File: src/rtl/pipeline_stall_ctrl.sv
// pipeline_stall_ctrl: hazard and stall sequencer for the 5-stage MIPS pipeline.
// Produces every stage-register write-enable and flush from four stall sources:
// data-memory freeze, mult/div wait, post-jump/branch fetch suppression and
// load-use. Decisions are Mealy (same cycle as the inputs). A 32-bit counter
// accumulates the cycles in which the PC was not written.
module pipeline_stall_ctrl #(
  // fetch-suppression cycles after a jump/branch leaves ID; legal 0..7
  parameter int unsigned JB_STALL_CYCLES = 1
) (
  input  logic        clk,
  input  logic        reset_n,
  input  logic        ID_Is_JB,
  input  logic [4:0]  ID_Rs,
  input  logic [4:0]  ID_Rt,
  input  logic        ID_Uses_Rt,
  input  logic        ID_EX_MemRead,
  input  logic [4:0]  ID_EX_Rt,
  input  logic        EX_MD_Start,
  input  logic        md_done,
  input  logic        mem_waitrequest,
  output logic        PC_Write,
  output logic        IF_ID_Write,
  output logic        ID_EX_Write,
  output logic        EX_MEM_Write,
  output logic        MEM_WB_Write,
  output logic        IF_ID_Flush,
  output logic        ID_EX_Flush,
  output logic        EX_MEM_Flush,
  output logic        Is_JB_stall,
  output logic [31:0] stall_cycles
);

  typedef enum logic [1:0] {
    RUN     = 2'd0,
    JB_WAIT = 2'd1,
    MD_WAIT = 2'd2
  } state_t;

  // One bundle for all stage controls so each stall flavour is a single constant.
  typedef struct packed {
    logic pc_w;
    logic if_id_w;
    logic id_ex_w;
    logic ex_mem_w;
    logic mem_wb_w;
    logic if_id_fl;
    logic id_ex_fl;
    logic ex_mem_fl;
  } ctrl_t;

  //                                    PC IF ID EX WB | fIF fID fEX
  localparam ctrl_t CTL_RUN    = 8'b1111_1000;
  localparam ctrl_t CTL_FREEZE = 8'b0000_0000;  // whole pipe holds, nothing flushed
  localparam ctrl_t CTL_MD     = 8'b0001_1001;  // front end holds, bubble into EX/MEM
  localparam ctrl_t CTL_JB     = 8'b0111_1100;  // PC holds, fetched slot squashed
  localparam ctrl_t CTL_LU     = 8'b0011_1010;  // PC + IF/ID hold, bubble into ID/EX

  localparam logic [2:0] JB_LOAD = 3'(JB_STALL_CYCLES);
  localparam logic       JB_EN   = (JB_STALL_CYCLES != 0);

  state_t      state, state_nxt;
  logic [2:0]  jb_cnt, jb_cnt_nxt;
  logic [31:0] stall_q;
  ctrl_t       ctl;
  logic        freeze, load_use, md_hold;

  // Hazard detection on the raw ID/EX fields.
  always_comb begin
    freeze   = mem_waitrequest;
    load_use = ID_EX_MemRead && (ID_EX_Rt != 5'd0) &&
               ((ID_EX_Rt == ID_Rs) || (ID_Uses_Rt && (ID_EX_Rt == ID_Rt)));
    // In MD_WAIT the hold lasts until done; elsewhere a start that is not
    // already done opens the wait. A start completing in its own cycle is free.
    if (state == MD_WAIT) md_hold = !md_done;
    else                  md_hold = EX_MD_Start && !md_done;
  end

  // Next-state and Mealy outputs, priority freeze > MD > JB_WAIT > load-use > JB.
  always_comb begin
    ctl        = CTL_RUN;
    state_nxt  = state;
    jb_cnt_nxt = jb_cnt;
    if (freeze) begin
      ctl = CTL_FREEZE;                 // everything, including jb_cnt, held
    end else if (md_hold) begin
      ctl       = CTL_MD;               // jb_cnt parked until the unit is done
      state_nxt = MD_WAIT;
    end else begin
      case (state)
        MD_WAIT: begin
          // done cycle runs with default controls, then resume any JB window
          state_nxt = (jb_cnt != 3'd0) ? JB_WAIT : RUN;
        end
        JB_WAIT: begin
          ctl        = CTL_JB;
          jb_cnt_nxt = jb_cnt - 3'd1;
          if (jb_cnt <= 3'd1) begin
            state_nxt  = RUN;
            jb_cnt_nxt = 3'd0;
          end
        end
        default: begin
          state_nxt = RUN;
          if (load_use) begin
            ctl = CTL_LU;
          end else if (ID_Is_JB && JB_EN) begin
            // this cycle proceeds so the delay slot is fetched
            state_nxt  = JB_WAIT;
            jb_cnt_nxt = JB_LOAD;
          end
        end
      endcase
    end
  end

  // State and JB countdown registers.
  always_ff @(posedge clk or negedge reset_n) begin
    if (!reset_n) begin
      state  <= RUN;
      jb_cnt <= 3'd0;
    end else begin
      state  <= state_nxt;
      jb_cnt <= jb_cnt_nxt;
    end
  end

  // Front-end stall counter; wraps naturally at 2^32.
  always_ff @(posedge clk or negedge reset_n) begin
    if (!reset_n)       stall_q <= 32'd0;
    else if (!ctl.pc_w) stall_q <= stall_q + 32'd1;
  end

  assign PC_Write     = ctl.pc_w;
  assign IF_ID_Write  = ctl.if_id_w;
  assign ID_EX_Write  = ctl.id_ex_w;
  assign EX_MEM_Write = ctl.ex_mem_w;
  assign MEM_WB_Write = ctl.mem_wb_w;
  assign IF_ID_Flush  = ctl.if_id_fl;
  assign ID_EX_Flush  = ctl.id_ex_fl;
  assign EX_MEM_Flush = ctl.ex_mem_fl;
  assign Is_JB_stall  = (state == JB_WAIT);
  assign stall_cycles = stall_q;

endmodule

File: config.mk
export PLATFORM = asap7
export DESIGN_NAME = pipeline_stall_ctrl
export DESIGN_NICKNAME = d
export VERILOG_FILES = /design/src/rtl/pipeline_stall_ctrl.sv
export SDC_FILE = /design/constraint.sdc
export NUM_CORES = 1
export LEC_CHECK = 0
export BUFFER_PORTS_ARGS = -buffer_cell BUFx2_ASAP7_75t_R
export CAP_MARGIN = 25
export CORE_ASPECT_RATIO = 2
export CORE_MARGIN = 2
export CORE_UTILIZATION = 35
export CORNER = WC
export CTS_CLUSTER_DIAMETER = 10
export DETAILED_ROUTE_END_ITERATION = 8
export PLACE_DENSITY = 0.59
export SETUP_SLACK_MARGIN = 10.0
export SYNTH_ARGS = -nofsm -noshare
export SYNTH_HDL_FRONTEND = slang
export SYNTH_SLANG_ARGS = --single-unit
File: constraint.sdc
# times in ps, capacitances in fF
create_clock -name clk -period 1280 [get_ports clk]
set_clock_uncertainty 10 [all_clocks]
set_input_delay 256 -clock clk [delete_from_list [all_inputs] [get_ports clk]]
set_output_delay 256 -clock clk [all_outputs]
set_load 2 [all_outputs]
==> summary.md, run 1 <==
| Metric | Value |
|---|---|
| Total internal power | `69.11 µW` |
| Post-CTS Setup Inserts | `0` |
| Crit path max fanout | `22` |
| PostCTS Resize Cnt | `0` |
| Multi-input gate area | `15.86 µm²` |
| Unrepaired setup endpoints after global routing | `no` |
| Syn-to-layout area delta | `27.96%` |
| Register area | `14.03 µm²` |
| Clock share of power | `14.8%` |
| Yosys reg bits | `37` |
| MaxCap Viol Count | `0` |
| Hold Path Origin | `stall_cycles[30]` |
| Minimum hold slack | `75.86 ps` |
| Relative slew slack | `22.26%` |
| Drt drc | `0` |
| Sequential power share | `39.7%` |
| Final period util | `71.88%` |
| Required @ worst endpoint | `1014 ps` |
| Crit end category | `primary output` |
| Worst r2r src | `state[1]` |
| GP Congestion | `0.4990` |
| Vias in the first global route | `2267` |
| Final count of pins violating max slew | `0` |
| Final setup vio count | `0` |
| I/O pin total | `64` |
| Switching Share | `36.60%` |
| Largest net degree at the start of global routing | `38` |
| Vias | `2282` |
| WL M2 | `241 µm` |
| CTS sink count | `37` |
| WL M4 | `52 µm` |
| Total Wirelength | `674 µm` |
| CTS Buffer Depth | `2` |
| Mapped cell area | `32.81 µm²` |
| Final setup margin | `359.9 ps` |
| Worst VDD drop | `0.0005978 V` |
| Post-DP HPWL | `541.4 µm` |
| Die area | `191.8 µm²` |
| Util after Layout | `46.06%` |
| Die Span Y | `17.69 µm` |
| Average size of a mapped cell | `0.1426 µm²` |
| GRT Util Overall | `4.313%` |
| Worst slew pin tran | `248.8 ps` |
| Finished Layout Cells | `429` |
| H-tree levels | `2` |
| Psw | `40.13 µW` |
| Status | `finished, final reports clean` |
| Latest clock arrival within the worst-skew pair | `79 ps` |
| Worst R2R Setup Slack | `722 ps` |
| Startpoint types | `primary input` |
| Die width | `10.85 µm` |
| CTS tree | `done` |
| Antenna Cells | `0` |
| Root Driver | `BUFx4` |
| Hold_buf cts | `0` |
| Gate Count Post-Synth | `230` |
| Vias per inst | `5.319` |
| Crit Path Category | `primary input to primary output` |
| CTS buffer count | `5` |
| Hold path depth | `1` |
| Final-layout fill cell count | `495` |
| Starting Density | `36.00%` |
| Period minus WS final | `920.1 ps` |
| Peak Freq | `1087 MHz` |
| Arrival @ worst endpoint | `654 ps` |
| Dpl ws | `357.5 ps` |
| Port bufs | `63` |
| Unique masters post-synth | `28` |
| Placed inst area | `41.22 µm²` |
| CORE AREA | `91.13 µm²` |
| # placed instances | `422` |
| Hold EP | `stall_cycles[30]` |
| Pleak | `397.5 nW` |
| Row count | `50` |
| Final Hold Fails | `0` |
| M3 WL | `327 µm` |
| R2R Path End | `stall_cycles[5]` |
| Average routed wire per standard cell | `1.571 µm` |
| Sequential fraction of the synthesis area | `42.76%` |
| Congestion Overflow GR | `0` |
| Tot Pwr | `109.6 µW` |
| Design Area, Final | `41.98 µm²` |
| Proportion of layout cells with a drive suffix above 1 | `35.26%` |
| Initial drt markers | `33` |
| Nets | `352` |
| Drt pass-1 iters | `3` |
| Sum Neg Setup Slack | `0 ps` |
| Crit. Startpoint | `ID_EX_Rt[3]` |
| Worst Reg-to-Reg Cells | `7` |
| Ys Warns | `1` |
| Hold Crit Class | `register to register` |
| First-pass GRT wire length | `1.091 mm` |
| Comb pwr share | `45.5%` |
| Clock slew at reported path FFs | `31 ps` |
| Pwr dens | `2612 nW/µm²` |
| Post-DRT Antenna Nets | `0` |
[state kept, by name, indices dropped and copies added (netlist names)]
signal        flops
state             2
stall_cycles     32
jb_cnt            3
[logic make-up (layout without fill, tap and decap cells)]
family / count (synthesis) / after routing / share of synthesized area, %
buffers and inverters: 57 / 120 / 8.756
AOI/OAI and AO/OA: 25 / 25 / 8.400
xor gates and xnor gates: 36 / 36 / 18.04
other: 1 / 37 / 0.1333
DFF: 37 / 37 / 42.76
and+or+nand+nor: 74 / 74 / 21.91
[power by group through the flow]
stage | clock network [mW] | logic (mW) | registers (mW)
2_1_floorplan | 0 | 0.0383 | 0.0432
3_3_place_gp | 0 | 0.0502 | 0.0441
3_5_place_dp | 0 | 0.0505 | 0.0442
5_1_grt | 0.0178 | 0.0529 | 0.0442
6_report | 0.0163 | 0.0499 | 0.0435
4_1_cts | 0.0168 | 0.0506 | 0.0436
[routing by layer]
metal / up-vias / track usage (%) / part of all wire (%)
M1: 897 / - / -
M2: 1243 / 8.190 / 36
M3: 96 / 8.480 / 49
M4: 46 / 2.004 / 7.7
M5: 0 / 2.493 / 7.9
M6: 0 / 0 / 0
M7: - / 0 / 0
[how the worst max path moves through the flow]
| stage | depth (start not counted) | end | slack (ps) |
|---|---|---|---|
| floorplan | 6 | PC_Write | 514 |
| global placement | 7 | PC_Write | 364 |
| detailed placement | 7 | PC_Write | 357 |
| CTS | 7 | PC_Write | 357 |
| global route | 7 | PC_Write | 342 |
| finish | 7 | PC_Write | 360 |
[cell usage after synthesis]
cell type     n  area [µm²]
BUFx3         1     0.08748
AND2x2        9      0.7873
AO22x1        1      0.1312
OAI22x1       1      0.1458
NOR2x2        1      0.1458
TIEHIx1       1     0.04374
AO21x1        8      0.6998
AO221x2       1      0.1604
BUFx2         4      0.2916
OR3x1        13       1.137
INVx2         1     0.05832
NOR2x1        6      0.5249
XNOR2x1      10       1.750
OR2x2         3      0.2624
AND3x1        4      0.3499
AOI21x1       3      0.3499
OA21x2        5      0.5103
NAND2x1       8      0.6998
OAI21x1       4      0.4666
BUFx6f        2      0.2916
XNOR2x2      26       4.170
AND4x1       11       1.123
AO221x1       2      0.2916
INVx1        49       2.143
OR4x1         7      0.7144
DFFASRHQNx1  37       14.03
NOR3x1        1      0.1604
AND5x1       11       1.283
[cells in the final DEF, fill, tap and decap left out, types with 7 or more instances in the layout]
master	count
BUFx2	64
INVx1	49
DFFASRHQNx1	37
TIEHIx1	37
XNOR2x2	26
OR3x1	13
AND4x1	11
AND5x1	11
XNOR2x1	10
AND2x2	9
NAND2x1	8
AO21x1	8
OR4x1	7
[worst max-delay path, cell delays in order]
cell     delay (ps)
BUFx2            30
XNOR2x2          45
AND5x1           61
AO21x1           40
AO221x2          99
INVx2            63
BUFx2            54
[final cells by class]
class | count | share of cell area, %
Inverter | 50 | 5.245
Timing Repair Buffer | 63 | 10.94
Tap cell | 100 | 6.947
Clock buffer | 7 | 1.806
Sequential cell | 37 | 33.41
Tie cell | 37 | 3.856
Multi-Input combinational cell | 135 | 37.79
No activity file was read; power rests on OpenSTA's default activity.
==> run 2, diff against run 1 <==
PLACE_DENSITY = 0.61   (was 0.59)
clock period = 814 ps   (was 1280 ps; I/O delays follow)
==> summary.md, run 2 (synthesized netlist as in run 1, its figures left out) <==
| Metric | Value |
|---|---|
| Clock slew at reported path FFs | `31 ps (about the same)` |
| Drt pass-1 iters | `2 (was 3)` |
| Proportion of layout cells with a drive suffix above 1 | `35.84% (was 35.26%)` |
| M3 WL | `342 µm (was 327 µm)` |
| Most frequent cells in the layout | `BUFx2, INVx1, DFFASRHQNx1, TIEHIx1, XNOR2x2 (unchanged)` |
| Most common cell after layout, fill and taps aside | `BUFx2 (unchanged)` |
| Worst path max stage delay | `59 ps (was 99 ps)` |
| H-tree levels | `2 (unchanged)` |
| Final-layout fill cell count | `497 (was 495)` |
| Row count | `50 (unchanged)` |
| Post-CTS Setup Inserts | `0 (unchanged)` |
| Nets | `354 (was 352)` |
| CTS sink count | `37 (unchanged)` |
| Dpl ws | `176.2 ps (was 357.5 ps)` |
| Final setup vio count | `0 (unchanged)` |
| WL M2 | `253 µm (was 241 µm)` |
| Peak Freq | `1618 MHz` |
| CTS tree | `done (unchanged)` |
| Post-DRT Antenna Nets | `0 (unchanged)` |
| Unrepaired setup endpoints after global routing | `no (unchanged)` |
| Crit Path Category | `primary input to primary output (unchanged)` |
| Number of flip-flops in the largest register | `32 (unchanged)` |
| Period minus WS final | `618.2 ps` |
| Most frequent CP cell | `BUFx2 (unchanged)` |
| M4 Usage GRT | `2.658% (was 2.004%)` |
| Vias | `2348 (was 2282)` |
| Final setup margin | `195.8 ps (was 359.9 ps)` |
| CP top delay family | `compound AO/OA/AOI/OAI gates (was buffers and inverters)` |
| Worst slew pin tran | `255.0 ps (was 248.8 ps)` |
| Relative slew slack | `20.32% (was 22.26%)` |
| Total Wirelength | `699 µm (was 674 µm)` |
| Die area | `191.8 µm² (unchanged)` |
| Arrival @ worst endpoint | `445 ps (was 654 ps)` |
| Antenna Cells | `0 (unchanged)` |
| Status | `finished, final reports clean (unchanged)` |
| Starting Density | `36.00% (unchanged)` |
| Final Hold Fails | `0 (unchanged)` |
| Vias per inst | `5.435 (was 5.319)` |
| CTS Buffer Depth | `2 (unchanged)` |
| Hold Crit Class | `register to register (unchanged)` |
| I/O pin total | `64 (unchanged)` |
| Drt drc | `0 (unchanged)` |
| GR peak layer | `M3 (unchanged)` |
| CTS buffer count | `5 (unchanged)` |
| Pwr dens | `4248 nW/µm² (was 2612 nW/µm²)` |
| Average routed wire per standard cell | `1.618 µm (was 1.571 µm)` |
| Required @ worst endpoint | `641 ps (was 1014 ps)` |
| Die Span Y | `17.69 µm (unchanged)` |
| Crit path max fanout | `4 (was 22)` |
| Crit end category | `primary output (unchanged)` |
| Startpoint types | `primary input (unchanged)` |
| Die width | `10.85 µm (unchanged)` |
| Congestion Overflow GR | `0 (unchanged)` |
| Cell Chain, Critical Path | `BUFx2 > XNOR2x2 > AND5x1 > AO21x1 > AO221x2 > INVx2 > BUFx2 (unchanged)` |
| Root Driver | `BUFx4 (unchanged)` |
| M3 Usage GRT | `8.909% (was 8.480%)` |
| GP Congestion | `0.5235 (was 0.4990)` |
| Largest net degree at the start of global routing | `38 (unchanged)` |
| WP buf/inv | `3 (unchanged)` |
| Hold_buf cts | `0 (unchanged)` |
| Final period util | `75.95%` |
| Port bufs | `63 (unchanged)` |
| MaxCap Viol Count | `0 (unchanged)` |
| Initial drt markers | `42 (was 33)` |
| First-pass GRT wire length | `1.127 mm (was 1.091 mm)` |
| Latest clock arrival within the worst-skew pair | `80 ps (was 79 ps)` |
| Sum Neg Setup Slack | `0 ps (unchanged)` |
| PostCTS Resize Cnt | `0 (unchanged)` |
| Worst VDD drop | `0.001237 V (was 0.0005978 V)` |
| Vias in the first global route | `2335 (was 2267)` |
| Final count of pins violating max slew | `0 (unchanged)` |
| GR M2 Demand/Resource | `8.463% (was 8.190%)` |
| Pleak | `406.3 nW (was 397.5 nW)` |
| WL M4 | `70 µm (was 52 µm)` |
| Slowest CP cell | `AND5x1 (was AO221x2)` |
| Post-DP HPWL | `558.8 µm (was 541.4 µm)` |
| GRT Util Overall | `4.436% (was 4.313%)` |
| Syn-to-layout area delta | `29.33% (was 27.96%)` |
| CORE AREA | `91.13 µm² (unchanged)` |
## run 2: metal layers
| layer | part of all wire (%) | vias to the layer above |
|---|---|---|
| M1 | - | 903 |
| M2 | 36 | 1296 |
| M3 | 49 | 115 |
| M4 | 10 | 34 |
| M5 | 4.6 | 0 |
| M6 | 0 | 0 |
| M7 | 0 | - |
## run 2: final cells by class
type	count	area, µm²	area share (%)
multi-input cells	135	15.86	37.39
flip-flops and latches	37	14.03	33.06
repair buffers	65	4.739	11.17
well taps	100	2.916	6.873
inverters	50	2.202	5.189
tie cells	37	1.618	3.814
clock buffers	8	1.064	2.509
## run 2: metrics by stage
stage               hold WS, ps  util (%)  power (mW)  area (µm²)  instances
floorplan                 73.15         -      0.1279       34.38        266
global placement          75.81     45.39      0.1483       41.36        424
detailed placement        78.25     45.39      0.1497       41.36        424
CTS                       79.33     46.56      0.1822       42.43        432
global route              82.67     46.56      0.1884       42.43        432
finish                    80.03     46.56      0.1803       42.43        432
## run 2: final timing paths
kind / startpoint / to / slack, ps / depth (start not counted)
worst min register to register: stall_cycles[23] / stall_cycles[23] / 80 / 1
worst max-delay path: ID_EX_Rt[1] / PC_Write / 196 / 7
min in group asynchronous: reset_n / state[0] / 121 / 1
worst max register to register: stall_cycles[1] / stall_cycles[21] / 264 / 6
max in group asynchronous: reset_n / stall_cycles[10] / 619 / 1
worst min-delay path: stall_cycles[23] / stall_cycles[23] / 80 / 1
## run 2: report_power, final
| group | switching (mW) | internal [mW] | total, mW |
|---|---|---|---|
| Combinational | 0.0393 | 0.0394 | 0.0790 |
| Clock | 0.0135 | 0.0191 | 0.0327 |
| Sequential | 0.0118 | 0.0566 | 0.0686 |
